This design was run with modified .lib files in place of the original ASAP7 PDK's. Gate delays, capacitances and power were changed (see the excerpt below), so these are not the results of the original ASAP7. The PDK's .lef, .gds and wire RC files are unchanged.

<file path="src/rtl/bit_deglitch_if.sv">
// Signal bundle between the deglitch stage and its back-end consumer.
// The master side drives the raw level and controls, and the slave side returns the filtered level, strobes and count.
interface bit_deglitch_if #(
  parameter int CNT_W = 8
);
  logic             in;
  logic             en;
  logic             clr_cnt;
  logic             out;
  logic             outb;
  logic             rise;
  logic             fall;
  logic [CNT_W-1:0] edge_cnt;

  modport master (
    output in, en, clr_cnt,
    input  out, outb, rise, fall, edge_cnt
  );

  modport slave (
    input  in, en, clr_cnt,
    output out, outb, rise, fall, edge_cnt
  );
endinterface

</file>
<file path="src/rtl/bit_deglitch.sv">
// Synchronizes an asynchronous level into clk and accepts a change only after it has held for NSTABLE cycles.
// The block also produces single-cycle rise/fall strobes and a saturating count of accepted edges.
module bit_deglitch #(
  parameter int NSYNC   = 2,
  parameter int NSTABLE = 4,
  parameter int CNT_W   = 8
) (
  input logic           clk,
  input logic           rstn,
  bit_deglitch_if.slave bus
);
  localparam int               CW      = $clog2(NSTABLE) + 1;
  localparam logic [CW-1:0]    LAST    = CW'(NSTABLE - 1);
  localparam logic [CNT_W-1:0] CNT_MAX = '1;

  typedef enum logic {IDLE, PEND} state_t;

  logic [NSYNC-1:0] sync;
  logic             s;
  state_t           state;
  logic [CW-1:0]    cnt, cnt_nxt;
  logic             out_q, out_nxt;
  logic             rise_q, rise_nxt;
  logic             fall_q, fall_nxt;
  logic [CNT_W-1:0] edge_cnt_q, edge_cnt_nxt;
  logic             toggle;

  always_ff @(posedge clk or negedge rstn) begin
    if (!rstn) begin
      sync <= '0;
    end else begin
      sync[0] <= bus.in;
      for (int i = 1; i < NSYNC; i++) begin
        sync[i] <= sync[i-1];
      end
    end
  end

  assign s = sync[NSYNC-1];

  // PEND means the synchronized level disagrees with the accepted one, so a change is being qualified.
  assign state = (s == out_q) ? IDLE : PEND;

  always_comb begin
    cnt_nxt      = '0;
    out_nxt      = out_q;
    rise_nxt     = 1'b0;
    fall_nxt     = 1'b0;
    toggle       = 1'b0;
    edge_cnt_nxt = edge_cnt_q;
    if (bus.en && state == PEND) begin
      if (cnt == LAST) begin
        toggle   = 1'b1;
        out_nxt  = ~out_q;
        rise_nxt = ~out_q;
        fall_nxt = out_q;
      end else begin
        cnt_nxt = cnt + CW'(1);
      end
    end
    // A clear wins over a simultaneous toggle, although the toggle and its strobe still happen.
    if (bus.clr_cnt) begin
      edge_cnt_nxt = '0;
    end else if (toggle && edge_cnt_q != CNT_MAX) begin
      edge_cnt_nxt = edge_cnt_q + CNT_W'(1);
    end
  end

  always_ff @(posedge clk or negedge rstn) begin
    if (!rstn) begin
      cnt        <= '0;
      out_q      <= 1'b0;
      rise_q     <= 1'b0;
      fall_q     <= 1'b0;
      edge_cnt_q <= '0;
    end else begin
      cnt        <= cnt_nxt;
      out_q      <= out_nxt;
      rise_q     <= rise_nxt;
      fall_q     <= fall_nxt;
      edge_cnt_q <= edge_cnt_nxt;
    end
  end

  assign bus.out      = out_q;
  assign bus.outb     = ~out_q;
  assign bus.rise     = rise_q;
  assign bus.fall     = fall_q;
  assign bus.edge_cnt = edge_cnt_q;
endmodule

</file>
<file path="src/flat_wrapper.sv">
// flat-port wrapper written by rule: the top's interface ports become plain ports
module bit_deglitch_flat 
#(
  parameter int NSYNC   = 2,
  parameter int NSTABLE = 4,
  parameter int CNT_W   = 8
)
  (clk, rstn, bus_in, bus_en, bus_clr_cnt, bus_out, bus_outb, bus_rise, bus_fall, bus_edge_cnt);
  bit_deglitch_if #(.CNT_W(CNT_W)) bus_i ();
  input logic clk;
  input logic rstn;
  input wire logic [$bits(bus_i.in)-1:0] bus_in;
  input wire logic [$bits(bus_i.en)-1:0] bus_en;
  input wire logic [$bits(bus_i.clr_cnt)-1:0] bus_clr_cnt;
  output wire logic [$bits(bus_i.out)-1:0] bus_out;
  output wire logic [$bits(bus_i.outb)-1:0] bus_outb;
  output wire logic [$bits(bus_i.rise)-1:0] bus_rise;
  output wire logic [$bits(bus_i.fall)-1:0] bus_fall;
  output wire logic [$bits(bus_i.edge_cnt)-1:0] bus_edge_cnt;
  assign bus_i.in = bus_in;
  assign bus_i.en = bus_en;
  assign bus_i.clr_cnt = bus_clr_cnt;
  assign bus_out = bus_i.out;
  assign bus_outb = bus_i.outb;
  assign bus_rise = bus_i.rise;
  assign bus_fall = bus_i.fall;
  assign bus_edge_cnt = bus_i.edge_cnt;
  bit_deglitch #(.NSYNC(NSYNC), .NSTABLE(NSTABLE), .CNT_W(CNT_W)) u_core (.clk(clk), .rstn(rstn), .bus(bus_i));
endmodule
</file>
<file path="config.mk">
export PLATFORM = asap7
export DESIGN_NAME = bit_deglitch_flat
export DESIGN_NICKNAME = d
export VERILOG_FILES = /design/src/rtl/bit_deglitch_if.sv /design/src/rtl/bit_deglitch.sv /design/src/flat_wrapper.sv
export SDC_FILE = /design/constraint.sdc
export NUM_CORES = 1
export LEC_CHECK = 0
export BUFFER_PORTS_ARGS = -buffer_cell BUFx2_ASAP7_75t_R
export CAP_MARGIN = 20
export CORE_MARGIN = 1
export CORE_UTILIZATION = 40
export CORNER = TC
export CTS_BUF_LIST = BUFx8_ASAP7_75t_R
export DETAILED_ROUTE_END_ITERATION = 6
export PLACE_DENSITY_LB_ADDON = 0.1
export SETUP_SLACK_MARGIN = 40.0
export SLEW_MARGIN = 20
export SYNTH_ARGS = -nofsm -noshare
export SYNTH_HDL_FRONTEND = slang
export SYNTH_SLANG_ARGS = --single-unit
export TC_NLDM_LIB_FILES = /design/modified/asap7sc7p5t_AO_RVT_TT_nldm_211120.lib /design/modified/asap7sc7p5t_INVBUF_RVT_TT_nldm_220122.lib /design/modified/asap7sc7p5t_OA_RVT_TT_nldm_211120.lib /design/modified/asap7sc7p5t_SIMPLE_RVT_TT_nldm_211120.lib /design/modified/asap7sc7p5t_SEQ_RVT_TT_nldm_220123.lib
</file>
<file path="constraint.sdc">
# times in ps, capacitances in fF
create_clock -name clk -period 762 [get_ports clk]
set_input_delay 152.4 -clock clk [delete_from_list [all_inputs] [get_ports clk]]
set_output_delay 152.4 -clock clk [all_outputs]
set_load 0.5 [all_outputs]
</file>
<file path="asap7_excerpts/config.mk">
# From asap7/config.mk (excerpt)
# A value set with ?= is a default, which the design's own settings replace.
export DONT_USE_CELLS          = *x1p*_ASAP7* *xp*_ASAP7*
export DONT_USE_CELLS          += SDF* ICG*
export IO_PLACER_H             ?= M4
export IO_PLACER_V             ?= M5
export MIN_ROUTING_LAYER       ?= M2
export MIN_CLK_ROUTING_LAYER   ?= M4
export MAX_ROUTING_LAYER       ?= M7
</file>
<file path="asap7_excerpts/tech.lef">
# From asap7/lef/asap7_tech_1x_201209.lef (excerpt)
LAYER M2
  TYPE ROUTING ;
  DIRECTION HORIZONTAL ;
  WIDTH 0.018 ;
  PITCH 0.045 0.036 ;
END M2
LAYER M3
  TYPE ROUTING ;
  DIRECTION VERTICAL ;
  PITCH 0.036 ;
  WIDTH 0.018 ;
END M3
LAYER M4
  TYPE ROUTING ;
  DIRECTION HORIZONTAL ;
  PITCH 0.048 ;
  WIDTH 0.024 ;
END M4
LAYER M5
  TYPE ROUTING ;
  DIRECTION VERTICAL ;
  PITCH 0.048 ;
  WIDTH 0.024 ;
END M5
LAYER M6
  TYPE ROUTING ;
  DIRECTION HORIZONTAL ;
  PITCH 0.064 ;
  WIDTH 0.032 ;
END M6
LAYER M7
  TYPE ROUTING ;
  DIRECTION VERTICAL ;
  PITCH 0.064 ;
  WIDTH 0.032 ;
  TYPE ROUTING ;
  DIRECTION VERTICAL ;
END M7
# From asap7/lef/asap7sc7p5t_28_R_1x_220121a.lef (excerpt)
SITE asap7sc7p5t
  CLASS CORE ;
  SIZE 0.054 BY 0.270 ;
END asap7sc7p5t
</file>
<file path="asap7_excerpts/setRC.tcl">
# From asap7/setRC.tcl (excerpt)
# kohm/um and fF/um, for estimates until the routed wires are extracted.
set_layer_rc -layer M2 -resistance 4.62311E-02 -capacitance 1.84542E-01
set_layer_rc -layer M3 -resistance 3.63251E-02 -capacitance 1.53955E-01
set_layer_rc -layer M4 -resistance 2.03083E-02 -capacitance 1.89434E-01
set_layer_rc -layer M5 -resistance 1.93005E-02 -capacitance 1.71593E-01
set_layer_rc -layer M6 -resistance 1.18619E-02 -capacitance 1.76146E-01
set_layer_rc -layer M7 -resistance 1.25311E-02 -capacitance 1.47030E-01
set_wire_rc -signal -resistance 3.23151E-02 -capacitance 1.73323E-01
set_wire_rc -clock -resistance 5.13971E-02 -capacitance 1.44549E-01
</file>
<file path="asap7_excerpts/modified/cells.lib">
/* modified .lib (not the original values) */
/* Excerpt of the modified library that the flow read. It holds, for a selection of cell families,
   the type with the most total area after synthesis of the first run. Some cells of the worst setup
   path after layout of the first run are included. Some of that path's arcs have their delay table,
   with only the index points near the path's slews and loads. The other tables are samples, cut to
   their first index points. Units and nominal conditions, the same in each file, are given once.
   Other cells, attributes and tables are omitted. */
/* /design/modified/asap7sc7p5t_AO_RVT_TT_nldm_211120.lib (modified) */
library (asap7sc7p5t_AO_RVT_TT_nldm_211120) {
  delay_model : table_lookup;
  capacitive_load_unit (1,ff);
  leakage_power_unit : "1pW";
  time_unit : "1ps";
  voltage_unit : "1V";
  nom_voltage : 0.7;
  lu_table_template (delay_template_7x7_x1) {
    variable_1 : input_net_transition;
    variable_2 : total_output_net_capacitance;
  }
  cell (AO31x2_ASAP7_75t_R) {
    area : 0.23328;
    leakage_power () {
      value : 585.352;
    }
    pin (Y) {
      direction : output;
      function : "(A1 * A2 * A3) + (B)";
      timing () {
        related_pin : "A1";
        timing_sense : positive_unate;
        timing_type : combinational;
        cell_rise (delay_template_7x7_x1) {
          index_1 ("5, 10, 20");
          index_2 ("1.44, 2.88");
          values ( \
            "24.8965, 29.3387", \
            "26.5261, 30.9593", \
            "30.1532, 34.5816" \
          );
        }
      }
    }
    pin (A1) {
      direction : input;
      capacitance : 1.12971;
    }
    pin (A2) {
      direction : input;
      capacitance : 1.05156;
    }
    pin (A3) {
      direction : input;
      capacitance : 1.04106;
    }
    pin (B) {
      direction : input;
      capacitance : 0.930011;
    }
  }
}
/* /design/modified/asap7sc7p5t_INVBUF_RVT_TT_nldm_220122.lib (modified) */
library (asap7sc7p5t_INVBUF_RVT_TT_nldm_211120) {
  lu_table_template (delay_template_7x7_x1) {
    variable_1 : input_net_transition;
    variable_2 : total_output_net_capacitance;
  }
  power_lut_template (power_template_7x7_x1) {
    variable_1 : input_transition_time;
    variable_2 : total_output_net_capacitance;
  }
  cell (BUFx2_ASAP7_75t_R) {
    area : 0.0729;
    pin (Y) {
      direction : output;
      function : "A";
      timing () {
        related_pin : "A";
        timing_sense : positive_unate;
        timing_type : combinational;
        cell_rise (delay_template_7x7_x1) {
          index_1 ("40, 80");
          index_2 ("1.44, 2.88, 5.76");
          values ( \
            "42.2725, 47.4912, 56.798", \
            "53.5125, 58.8866, 68.261" \
          );
        }
      }
    }
    pin (A) {
      direction : input;
      capacitance : 0.641135;
    }
  }
  cell (BUFx6f_ASAP7_75t_R) {
    area : 0.1458;
    leakage_power () {
      value : 765.339;
    }
    pin (Y) {
      direction : output;
      function : "A";
    }
    pin (A) {
      direction : input;
      capacitance : 1.44344;
    }
  }
  cell (INVx1_ASAP7_75t_R) {
    area : 0.04374;
    leakage_power () {
      value : 77.2498;
    }
    pin (Y) {
      direction : output;
      function : "!A";
      timing () {
        related_pin : "A";
        timing_sense : negative_unate;
        timing_type : combinational;
        cell_rise (delay_template_7x7_x1) {
          index_1 ("40, 80, 160");
          index_2 ("0.72, 1.44");
          values ( \
            "22.1228, 29.185", \
            "29.7282, 39.6539", \
            "40.2769, 54.0096" \
          );
        }
      }
      internal_power () {
        related_pin : "A";
        rise_power (power_template_7x7_x1) {
          index_1 ("5, 10, 20");
          index_2 ("0.72, 1.44, 2.88");
          values ( \
            "0.122792, 0.126005, 0.128175", \
            "0.117399, 0.12043, 0.121359", \
            "0.115509, 0.117425, 0.121233" \
          );
        }
      }
    }
    pin (A) {
      direction : input;
      capacitance : 0.68812;
    }
  }
}
/* /design/modified/asap7sc7p5t_OA_RVT_TT_nldm_211120.lib (modified) */
library (asap7sc7p5t_OA_RVT_TT_nldm_211120) {
  lu_table_template (delay_template_7x7_x1) {
    variable_1 : input_net_transition;
    variable_2 : total_output_net_capacitance;
  }
  cell (OAI21x1_ASAP7_75t_R) {
    area : 0.11664;
    leakage_power () {
      value : 308.187;
    }
    pin (Y) {
      direction : output;
      function : "(!A1 * !A2) + (!B)";
      timing () {
        related_pin : "A1";
        timing_sense : negative_unate;
        timing_type : combinational;
        cell_rise (delay_template_7x7_x1) {
          index_1 ("5, 10");
          index_2 ("0.72, 1.44");
          values ( \
            "11.3648, 14.4995", \
            "13.0335, 16.1997" \
          );
        }
      }
    }
    pin (A1) {
      direction : input;
      capacitance : 1.346;
    }
    pin (A2) {
      direction : input;
      capacitance : 1.15252;
    }
    pin (B) {
      direction : input;
      capacitance : 1.51333;
    }
  }
}
/* /design/modified/asap7sc7p5t_SIMPLE_RVT_TT_nldm_211120.lib (modified) */
library (asap7sc7p5t_SIMPLE_RVT_TT_nldm_211120) {
  lu_table_template (delay_template_7x7_x1) {
    variable_1 : input_net_transition;
    variable_2 : total_output_net_capacitance;
  }
  power_lut_template (power_template_7x7_x1) {
    variable_1 : input_transition_time;
    variable_2 : total_output_net_capacitance;
  }
  cell (AND3x1_ASAP7_75t_R) {
    area : 0.08748;
    leakage_power () {
      value : 173.307;
    }
    pin (Y) {
      direction : output;
      function : "(A * B * C)";
      timing () {
        related_pin : "A";
        timing_sense : positive_unate;
        timing_type : combinational;
        cell_rise (delay_template_7x7_x1) {
          index_1 ("5, 10, 20");
          index_2 ("0.72, 1.44, 2.88");
          values ( \
            "19.4938, 22.8602, 28.6172", \
            "20.6471, 24.0555, 29.7465", \
            "23.1979, 26.5084, 32.2554" \
          );
        }
      }
      internal_power () {
        related_pin : "C";
        rise_power (power_template_7x7_x1) {
          index_1 ("5, 10, 20");
          index_2 ("0.72, 1.44, 2.88");
          values ( \
            "0.0836503, 0.0872993, 0.0912212", \
            "0.0808996, 0.0843813, 0.0883268", \
            "0.0768442, 0.0800032, 0.081963" \
          );
        }
      }
    }
    pin (A) {
      direction : input;
      capacitance : 0.57796;
    }
    pin (B) {
      direction : input;
      capacitance : 0.541955;
    }
    pin (C) {
      direction : input;
      capacitance : 0.541244;
    }
  }
  cell (NAND3x1_ASAP7_75t_R) {
    area : 0.16038;
    leakage_power () {
      value : 310.013;
    }
    pin (Y) {
      direction : output;
      function : "(!A) + (!B) + (!C)";
      timing () {
        related_pin : "A";
        timing_sense : negative_unate;
        timing_type : combinational;
        cell_rise (delay_template_7x7_x1) {
          index_1 ("5, 10");
          index_2 ("0.72, 1.44, 2.88");
          values ( \
            "8.94209, 11.879, 17.356", \
            "10.4496, 13.4034, 18.8952" \
          );
        }
      }
    }
    pin (A) {
      direction : input;
      capacitance : 1.38413;
    }
    pin (B) {
      direction : input;
      capacitance : 1.34855;
    }
    pin (C) {
      direction : input;
      capacitance : 1.29256;
    }
  }
  cell (NOR2x1_ASAP7_75t_R) {
    area : 0.08748;
    leakage_power () {
      value : 106.682;
    }
    pin (Y) {
      direction : output;
      function : "(!A * !B)";
      timing () {
        related_pin : "A";
        timing_sense : negative_unate;
        timing_type : combinational;
        cell_rise (delay_template_7x7_x1) {
          index_1 ("5, 10");
          index_2 ("0.72, 1.44");
          values ( \
            "11.3003, 14.7164", \
            "13.1311, 16.5741" \
          );
        }
      }
    }
    pin (A) {
      direction : input;
      capacitance : 1.05143;
    }
    pin (B) {
      direction : input;
      capacitance : 1.06804;
    }
  }
  cell (OR3x1_ASAP7_75t_R) {
    area : 0.08748;
    leakage_power () {
      value : 123.483;
    }
    pin (Y) {
      direction : output;
      function : "(A) + (B) + (C)";
      timing () {
        related_pin : "A";
        timing_sense : positive_unate;
        timing_type : combinational;
        cell_rise (delay_template_7x7_x1) {
          index_1 ("5, 10, 20");
          index_2 ("0.72, 1.44");
          values ( \
            "12.7725, 15.7104", \
            "14.3812, 17.3135", \
            "17.1412, 20.0806" \
          );
        }
      }
    }
    pin (A) {
      direction : input;
      capacitance : 0.774877;
    }
    pin (B) {
      direction : input;
      capacitance : 0.724511;
    }
    pin (C) {
      direction : input;
      capacitance : 0.724886;
    }
  }
  cell (TIEHIx1_ASAP7_75t_R) {
    area : 0.04374;
    leakage_power () {
      value : 1.19249;
    }
    pin (H) {
      direction : output;
      function : "1";
    }
  }
  cell (XOR2x2_ASAP7_75t_R) {
    area : 0.16038;
    leakage_power () {
      value : 346.978;
    }
    pin (Y) {
      direction : output;
      function : "(A * !B) + (!A * B)";
      timing () {
        related_pin : "A";
        timing_sense : positive_unate;
        timing_type : combinational;
        when : "!B";
        cell_rise (delay_template_7x7_x1) {
          index_1 ("5, 10, 20");
          index_2 ("1.44, 2.88, 5.76");
          values ( \
            "25.3091, 29.6014, 36.9577", \
            "26.6344, 30.9238, 38.28", \
            "29.092, 33.3613, 40.6919" \
          );
        }
      }
    }
    pin (A) {
      direction : input;
      capacitance : 1.00371;
    }
    pin (B) {
      direction : input;
      capacitance : 1.05951;
    }
  }
}
/* /design/modified/asap7sc7p5t_SEQ_RVT_TT_nldm_220123.lib (modified) */
library (asap7sc7p5t_SEQ_RVT_TT_nldm_220123) {
  lu_table_template (delay_template_7x7) {
    variable_1 : input_net_transition;
    variable_2 : total_output_net_capacitance;
  }
  power_lut_template (passive_power_template_7x1) {
    variable_1 : input_transition_time;
  }
  cell (DFFASRHQNx1_ASAP7_75t_R) {
    area : 0.37908;
    leakage_power () {
      value : 603.08;
    }
    pin (QN) {
      direction : output;
      function : "IQN";
      timing () {
        related_pin : "CLK";
        timing_sense : non_unate;
        timing_type : rising_edge;
        cell_fall (delay_template_7x7) {
          index_1 ("20, 40");
          index_2 ("2.88, 5.76, 11.52");
          values ( \
            "93.275, 110.602, 138.493", \
            "100.586, 117.918, 145.829" \
          );
        }
      }
    }
    pin (CLK) {
      direction : input;
      capacitance : 0.453641;
      internal_power () {
        when : "(!D * !RESETN * !SETN * !QN)";
        rise_power (passive_power_template_7x1) {
          index_1 ("5, 10");
          values ( \
            "0.19492, 0.192799" \
          );
        }
      }
    }
    pin (D) {
      direction : input;
      capacitance : 0.550445;
    }
    pin (RESETN) {
      direction : input;
      capacitance : 0.724994;
    }
    pin (SETN) {
      direction : input;
      capacitance : 1.05786;
    }
    ff (IQN,IQNN) {
      clear : "!SETN";
      clocked_on : "CLK";
      next_state : "!D";
      preset : "!RESETN";
    }
  }
}
</file>
The following results are with the modified .lib, not the original.
; ---- Yosys cells after proc, flatten, opt, wreduce, memory -nomap -nowiden
; Cells that the tools add are included.
[word_totals]
latch_bits = 0
wordCells = 27
regBits = 16
ram_bits = 0
mem_bits_ro = 0
input_bits = 5
memories = 0
out_inout_bits = 12
[op_classes]
shift = 0
reduce_logical = 4
n_mul = 0
n_addsub = 2
bitwise_logic = 1
eq_ne = 3
order_cmp = 0
muxes = 11
n_div = 0
[ops]
columns = operator, n
row1 = $mux W8, 2
row2 = $add A8 B1 Y8 const B, 1
row3 = $ne A8 B8 Y1 const B, 1
row4 = $mux W1, 7
row5 = $mux W3, 2
row6 = $add A3 B1 Y3 const B, 1
row7 = $eq A3 B2 Y1 const B, 1
row8 = $logic_and A1 B1 Y1, 2
row9 = $reduce_and A2 Y1, 1
row10 = $reduce_bool A2 Y1, 1
row11 = $eq A1 B1 Y1, 1
row12 = $not A1 Y1, 1

; ---- Longest topological paths before layout
; Gate-level depths: netlist of the first run.
[depth]
word_depth = 7
ltp_mapped = 5
depth_no_buf = 4

; ---- Worst setup path before layout of the first run
; OpenSTA, ideal clock, no wires.
[synth_timing]
path_type = input -> register
from = input bus_en
to = register u_core.edge_cnt_q[4], in the netlist u_core.bus.edge_cnt[4]
path_slack_ps = 450.5
t_required_ps = 726.1
setup_time_ps = 35.9
arrival_time_ps = 275.7
n_path_buf = 1
stages = 5
cell_sequence = NAND2x1 > NOR3x2 > BUFx6f > AO31x2 > AOI21x1
[synth_between]
elab_chain_len = 4
[synth_rtl]
columns = element, line
row1 = "start, declared", flat_wrapper.sv:13  ; input wire logic [$bits(bus_i.en)-1:0] bus_en;
row2 = $logic_and A1 B1 Y1, bit_deglitch.sv:51  ; if (bus.en && state == PEND) begin
row3 = $mux W1, bit_deglitch.sv:51
row4 = $logic_and A1 B1 Y1, bit_deglitch.sv:64  ; end else if (toggle && edge_cnt_q != CNT_MAX) begin
row5 = $reduce_bool A2 Y1 (no source line), -
row6 = "end signal, assigned", bit_deglitch.sv:81  ; edge_cnt_q <= edge_cnt_nxt;
row7 = "end, declared", bit_deglitch.sv:25  ; logic [CNT_W-1:0] edge_cnt_q, edge_cnt_nxt;
; Every way passes these cells.
; A chain may end at the register's enable or synchronous reset.

; ---- Worst setup path after layout of the first run
[layout_timing]
from = register u_core.out_q, in the netlist u_core.bus.out
to = output bus_out
[layout_rtl]
columns = element, line
row1 = "start, declared", bit_deglitch.sv:22  ; logic out_q, out_nxt;
row2 = "start signal, assigned", bit_deglitch.sv:78  ; out_q <= out_nxt;
row3 = "end, declared", flat_wrapper.sv:15  ; output wire logic [$bits(bus_i.out)-1:0] bus_out;
; No word-level cell between the ends.

; ---- Cells and area after synthesis of the first run, for the excerpt's cell types
[synth_cell_usage]
columns = cell_type, n, total_area_um2
row1 = DFFASRHQNx1, 16, 6.065
row2 = AND3x1, 7, 0.612
row3 = INVx1, 14, 0.612
row4 = AO31x2, 2, 0.467
row5 = NOR2x1, 5, 0.437
row6 = OR3x1, 5, 0.437
row7 = XOR2x2, 2, 0.321
row8 = NAND3x1, 1, 0.160
row9 = BUFx6f, 1, 0.146
row10 = OAI21x1, 1, 0.117
row11 = TIEHIx1, 1, 0.044
row12 = other types (13), 20, 2.289
row13 = total, 75, 11.708

; ---- Slew, load and delay along the final worst setup path of the first run
; Extracted parasitics: loads include the wires, and delays are computed at the effective capacitance, not at the whole load.
[layout_launch]
path_type = register -> output
launch_clock_arrival_ps = 69.1
[layout_path_arcs]
columns = cell_type, pins, edge_in_out, input_wire_delay_ps, input_slew_ps, fanout, load_fF, cell_delay_ps, out_arrival_ps
row1 = DFFASRHQNx1, CLK -> QN, rise -> fall, 0.0, 20.5, 6, 6.10, 112.2, 181.3
row2 = INVx1, A -> Y, fall -> rise, 0.4, 77.5, 2, 1.22, 36.0, 217.7
row3 = BUFx2, A -> Y, rise -> rise, 0.1, 41.4, 1, 0.74, 40.1, 257.9
[layout_capture]
arrival_time_ps = 257.9
t_required_ps = 609.6
path_slack_ps = 351.7

The following results are with the modified .lib, not the original.
==> results.txt, run 1 <==
The global-route total usage across every layer is 0.0441. The insertion delay to the later sink of the worst-skew pair is roughly 70 ps. Across all layers, the routed design uses 760 vias. The core region is roughly 27 µm². The aggregate global routing overflow is 0.

The count of pins over their slew limit came out at 0. Along the worst hold path, the cell count comes to 1. The floorplan die width is 7.41 µm. The synthesized flop and latch total is 16. The worst-case reg-to-reg path depth is 4. The worst supply voltage drop on vdd came out at ~1.4 mV. The number of global-route vias before repair came out at 733. The reported leakage power is 19.2 nW. The global-route wire length before repair came out at 319 µm. The number of endpoints failing setup at the final stage is 0. The number of buffers and inverters on the critical path came out at 2. The data required time at the worst endpoint is between 600 and 700 ps. The worst path needs 410 ps of the cycle, external delays included. The worst-case hold slack is 65.5 ps. The number of gates given a new drive strength after cts came out at 0. Across the run, the number of max-cap violations was 0. The die area came out at 54.9 µm².

For the worst setup path, the data arrival time is 258 ps. The total power of the final layout came out at ~0.04 mW. The post-layout worst setup margin is ~350 ps. After clock tree synthesis, the flow added hold-fix buffers numbering 0. With fillers left out, the area of the finished cells amounts to 15.2 µm². The final number of hold-violating endpoints is 0. The starting density of the core is 0.427. The count of placed standard cells in the final layout, fillers left out came out at 147. Dividing the synthesized area by the synthesized cell count gives 0.156 µm². The slew at the pin closest to its max-slew limit came out at between 100 and 150 ps. The area growth from synthesis to layout came out at 29.8%.

In the routed layout, each cell is associated on average with a via count of 5.17. For this design the ratio of total power to cell area is 2600 nW/µm². The flow ran to the end, and the final reports show no timing, DRC or antenna violations. Grouping stages by cell kind, the critical path spends the most delay in flip-flops.

The number of buffers inserted by post-CTS setup repair is 0. The detail route stage leaves a number of antenna-violating nets equal to 0. The CTS clock-pin slew for the worst setup and hold paths is 21 ps. The number of buffers created by CTS came out at 3. The signal on the critical path passes through INVx1 -> BUFx2. The cell area that synthesis handed to floorplanning was 11.7 µm². The number of placed cells counting well taps came out at roughly 140. The highest-delay cell along the critical path is DFFASRHQNx1_ASAP7_75t_R. The maximum fanout along the worst path is 6. STA classifies the critical path endpoint as an output port.

The maximum single-stage delay on the critical path is roughly 110 ps. OpenSTA, run right after detailed placement, puts the worst setup slack at 427 ps. The count of H-tree levels built during CTS came out at 1. The worst pin sits at a relative slew slack of 0.679. The number of filler cells placed in the layout is 163. The quantity of I/O buffers inserted on ports is 16. The total negative slack for setup checks came out at 0 ps. The maximum clock insertion buffer count came out at 2.

The buffer cell driving the clock tree root is BUFx8_ASAP7_75t_R. By startpoint and endpoint, the worst setup path is classified as flop to output port. For this block, the initial DRC count from the detailed router was 17. Synthesis produced 75 cells.

The number of distinct library cells after synthesis came out at 24. The diode insertion count for antenna repair is 0. The y dimension of the die came out at about 7.4 µm.

The cell area after placement is 14.5 µm². The first detailed-routing pass took 2 iterations. The sequential share of the synthesized area came out at 0.518.

Setup repair after global routing left no endpoint under its margin. The average wire per standard cell came out at 1.25 µm. The final wirelength came out at 184 µm. The instance count on the critical path came out at 2. The worst clock skew came out at 2.33 ps.

The CTS tree is done. The half-perimeter wire length of the detailed placement result came out at roughly 140 µm. The final net count came out at about 120. The achievable frequency came out at 2440 MHz. The number of remaining DRC errors is 0. The largest net degree at the start of global routing is 17. STA classifies the critical path startpoint as a flop.

Of the available clock period, the critical path in the final layout requires 0.539. The min-delay analysis places its worst path in the category flop to flop. The core occupancy in the finished layout came out at 0.554. The congestion estimate from routability-driven global placement came to roughly 0.48.

The count of clock tree sinks is 16. In this run the core area contains 19 standard-cell rows. The I/O pin count came out at 17. For this run, the number of Yosys warnings is 1. The fraction of layout instances using a drive strength above 1 came out at 0.294.
registers in the layout, indices dropped and copies added (netlist names):
| register | flops |
|---|---|
| u_core.bus.out | 1 |
| u_core.sync | 2 |
| u_core.bus.fall | 1 |
| u_core.bus.rise | 1 |
| u_core.bus.edge_cnt | 8 |
| u_core.cnt | 3 |
power by group:
| group | total [mW] | internal [mW] | switching [mW] |
|---|---|---|---|
| registers | 0.0141 | 0.0123 | 0.00173 |
| clock network | 0.0189 | 0.0106 | 0.00835 |
| logic | 0.00650 | 0.00256 | 0.00394 |
cells in the final DEF, fill, tap and decap left out, drive strengths merged, types with 2 or more instances in the layout:
cell	instances
DFFASRHQN	16
AO31	2
AND4	2
INV	14
XOR2	2
AND3	7
BUF	20
AO21	4
NOR2	5
AND5	2
OR4	2
OR2	2
OR3	5
XNOR2	2
TIEHI	16
AND2	2
Yosys cell counts, drive strengths merged:
library cell  number  area [µm²]
OAI21              1       0.117
AND3               7       0.612
OR4                2       0.204
NAND2              1      0.0875
OA21               1       0.102
NOR3               1       0.292
NAND3              1       0.160
XOR2               2       0.321
TIEHI              1      0.0437
INV               14       0.612
AND5               2       0.233
DFFASRHQN         16        6.07
BUF                1       0.146
OR3                5       0.437
AOI21              1       0.117
AND2               2       0.175
NOR2               5       0.437
AO21               4       0.365
AO31               2       0.467
AND4               2       0.204
XNOR2              2       0.335
OR2                2       0.175
cell type report:
class	instances	area (µm²)	area share
Clock buffer	4	0.700	0.0461
Tap cell	38	1.11	0.0729
Sequential cell	16	6.07	0.399
Tie cell	16	0.700	0.0461
Multi-Input combinational cell	43	4.84	0.319
Timing Repair Buffer	16	1.17	0.0768
Inverter	14	0.612	0.0403
final timing paths:
path	slack, ps	start	end
worst max-delay path	352	u_core.bus.out	bus_out
worst min-delay path	65	u_core.sync[0]	u_core.sync[1]
worst max register to register	470	u_core.bus.out	u_core.bus.edge_cnt[1]
worst min register to register	65	u_core.sync[0]	u_core.sync[1]
max in group asynchronous	644	rstn	u_core.bus.rise
min in group asynchronous	91	rstn	u_core.bus.edge_cnt[5]
per-layer routing:
metal	part of all wire	wire length (µm)	track usage	vias up
M6	0	0	0	0
M4	0.11	20	0.0154	10
M1	-	-	-	296
M3	0.46	84	0.0802	54
M7	0	0	0	-
M5	0.043	8	0.0224	0
M2	0.38	70	0.0999	400
cell families after synthesis:
logic type      share of synthesized area
compound gates                     0.0996
xor+xnor                           0.0560
buf+inv                            0.0648
flops                               0.518
other cells                       0.00374
simple gates                        0.258
No activity file was read; power rests on OpenSTA's default activity.
==> run 2, diff against run 1 <==
ABC_AREA = 1   (was default)
clock period = 330 ps   (was 762 ps; I/O delays follow)
The following results are with the modified .lib, not the original.
==> run 2 against run 1 <==
Compared with the run above:
- setup slack worse by 330 ps
- design area up 28%
- sequential share of layout area down 8.8 points
- sequential power up 150%
- utilization up 3.1 points
- combinational power rose to 3.9 times the previous value
- critical path type unchanged
- register-to-register slack worse by 430 ps
- final cell count up 31%
- largest power group unchanged
- clock-buffer cell count unchanged
- critical path depth unchanged
- die area up 15%
- synthesized cell count up 32%
==> results.txt, run 2 <==
The mean instance size in the synthesized netlist is 0.143 µm². The CTS clock-pin slew for the worst setup and hold paths is 21 ps. The final critical-path share of the clock period is 0.932.

The via count came out at 982. The flip-flop count of the largest register after layout is 8. Of the post-synthesis cell area, the dominant cell type holds 0.427.

Max-cap violations in this run came to 0. The flow ran to the end, and the final reports show no timing, DRC or antenna violations. The netlist area before placement came out at between 10 and 15 µm². Setup violations remaining at the end of the flow were counted as 0.

The diode insertion count for antenna repair came out at 0. The count of pins over their slew limit came out at 0. At the pin with the least slew margin, the transition time is 104 ps. Subtracting the final worst setup slack from the clock period gives 307 ps.

The global-route total usage across every layer is 0.0522. Once detailed placement completed, the half-perimeter wirelength came to 180 µm. The reported leakage power is 31.4 nW. The starting density of the core came out at 0.426. Setup repair after global routing could not meet its margin everywhere. The final wirelength came out at 240 µm. After routing, the total negative slack on setup checks comes to 0 ps. The global-route wire length before repair came out at 408 µm. In this run the worst path has a maximum fanout of 6. The arrival time of data at the critical path endpoint came out at 241 ps.

The register area came out at between 6 and 7 µm². The floorplan die width is 7.96 µm. TritonCTS created 3 clock buffers. In the synthesized netlist the async set-or-reset flop fraction comes to 1.00. TritonCTS built the clock tree. The category of the worst setup path launch point is a flop. The fraction of layout instances using a drive strength above 1 is 0.413. The worst clock skew is 2.62 ps. STA puts the critical path data required time at ~260 ps. The die area is 63.3 µm². By area the synthesized netlist is led by DFFASRHQNx1_ASAP7_75t_R, NAND2x1_ASAP7_75t_R, NAND3x1_ASAP7_75t_R, AND3x1_ASAP7_75t_R, INVx1_ASAP7_75t_R. The final number of hold-violating endpoints is 0. The highest layer touched by signal routing is M5. The routed length on M2 came out at 96 µm.

The final layout contains ~160 nets. The relative max-transition margin came out at 0.675. Of the total power, the clock network draws 0.425. The largest net degree at the start of global routing came out at 17. In the synthesized netlist, the number of instances is 99. Cell internal power was estimated by the tool at about 0.064 mW.

The DRC violation total after the first TritonRoute iteration came out at 15. IR analysis of the VDD net gives a maximum drop of 3.67 mV. The library cell used most frequently in the layout, excluding fill and tap cells, is BUFx3_ASAP7_75t_R. The multi-input logic area is 7.28 µm². Summing internal, switching and leakage power gives 0.104 mW. The achievable frequency is around 3300 MHz. The switching power came out at 0.0404 mW. The quantity of I/O buffers inserted on ports came out at 16. The via density per instance is 5.11. The number of placement rows came out at 21. The worst-case hold slack is 5.36 ps. The sequential share of power is 0.331.

17 I/O pins were placed. Of the total power, the share spent switching nets is 0.386. The type of the most critical hold path is input port to asynchronous set/reset pin. Counting distinct cell types in the post-synthesis netlist gives 19. The final weighted congestion of routability-driven global placement came out at 0.473.

The M3 wirelength from detailed routing came out at 115 µm. Fill cells in the final layout number just under 200. The insertion delay to the later sink of the worst-skew pair came out at approximately 70 ps.

The synthesized flop and latch total came out at 16. The combinational share of power came out at 0.244. The critical path is of the flop to output port type. The average wire per standard cell is 1.25 µm.

The count of H-tree levels built during CTS came out at 1. The power per cell area is 5350 nW/µm². The area growth from synthesis to layout is 37.4%. The flip-flop cell with the highest count after synthesis is DFFASRHQNx1_ASAP7_75t_R. The dominant cell type by area after synthesis is DFFASRHQNx1_ASAP7_75t_R.

CTS placed an instance of BUFx8_ASAP7_75t_R at the clock tree root. The detailed-routed wire length on M4 is around 15 µm. The library cells used most frequently in the layout, excluding fill and tap cells, are BUFx3_ASAP7_75t_R, NAND2x1_ASAP7_75t_R, DFFASRHQNx1_ASAP7_75t_R, TIEHIx1_ASAP7_75t_R, BUFx2_ASAP7_75t_R. Counting instances in the post-synthesis netlist gives the leading cell types as NAND2x1_ASAP7_75t_R, DFFASRHQNx1_ASAP7_75t_R, INVx1_ASAP7_75t_R.

The worst setup path is captured at an output port. The detailed-routing iteration count for the pre-antenna-repair pass came out at 2. The maximum clock insertion buffer count is 2.

The tree built by TritonCTS fans out to 16 sinks. For this run, the number of Yosys warnings is 1. The y dimension of the die is 7.96 µm.

For this run, design rule violations remaining after detail routing come to 0. The sequential share of the synthesized area is 0.427. The antenna violation net count after detailed routing is 0. The standard cell core area came out at 33.4 µm².

The aggregate global routing overflow is 0. The number of global-route vias before repair is 949. The cell with the most instances after synthesis is NAND2x1_ASAP7_75t_R.
run 2: cell types whose count changed in the layout (fill, tap and decap cells not counted), sizes merged, moves of 3 or more:
cell / before / now
AND2: 2 / 6
AO21: 4 / 1
BUF: 20 / 37
NAND2: 1 / 20
NAND3: 1 / 10
NOR2: 5 / 9
OAI21: 1 / 4
OR3: 5 / 0
run 2: metrics by stage:
step	cells	util	worst slack (ps)	instance area [µm²]
floorplan	114	-	53.2	14.9
global placement	171	0.514	40.3	17.2
detailed placement	171	0.514	31.4	17.2
CTS	185	0.566	19.8	18.9
global route	192	0.585	15.4	19.5
finish	192	0.585	22.5	19.5
run 2: timing repair:
action,CTS,global route
gates resized for setup,12,0
hold buffers,1,0
setup buffers,9,7
endpoints found under the setup margin,14,13
hold endpoints to repair,1,0
pin swaps,3,2
run 2: logic make-up after synthesis:
group                     share of synthesized area
xor gates and xnor gates                     0.0339
buffers and inverters                        0.0575
and+or+nand+nor                               0.408
DFF                                           0.427
other                                       0.00308
AOI/OAI and AO/OA                            0.0708
run 2: area by class of cell:
cell class                 instances  area share
multi-input combinational         65       0.373
sequential                        16       0.311
tie                               16      0.0359
clock buffer                       4      0.0359
timing repair buffer              33       0.138
inverter                          16      0.0433
tap                               42      0.0628
run 2: power groups by stage:
stage | combinational [mW] | sequential, mW | clock (mW)
CTS | 0.0248 | 0.0347 | 0.0453
finish | 0.0255 | 0.0346 | 0.0443
detailed placement | 0.0213 | 0.0352 | 0
floorplan | 0.0161 | 0.0346 | 0
global placement | 0.0213 | 0.0350 | 0
global route | 0.0271 | 0.0349 | 0.0471
run 2: final timing paths:
| kind | cells after the start | slack, ps | from | end |
|---|---|---|---|---|
| setup / recovery | 2 | 23 | u_core.bus.out | bus_out |
| hold / removal | 1 | 5 | rstn | u_core.bus.edge_cnt[5] |
| setup reg to reg | 7 | 38 | u_core.bus.out | u_core.bus.edge_cnt[1] |
| hold reg to reg | 1 | 65 | u_core.sync[0] | u_core.sync[1] |
| max in group asynchronous | 1 | 298 | rstn | u_core.bus.edge_cnt[2] |
| min in group clk | 2 | 28 | bus_in | u_core.sync[0] |
run 2: routing by layer:
| layer | vias up | track usage |
|---|---|---|
| M4 | 14 | 0.0184 |
| M3 | 36 | 0.103 |
| M5 | 0 | 0.0198 |
| M1 | 390 | - |
| M7 | - | 0 |
| M6 | 0 | 0 |
| M2 | 542 | 0.115 |
run 2: critical path, cell delays in order (launching register included):
cell	delay [ps]
DFFASRHQNx1_ASAP7_75t_R	111
INVx2_ASAP7_75t_R	27
BUFx3_ASAP7_75t_R	34
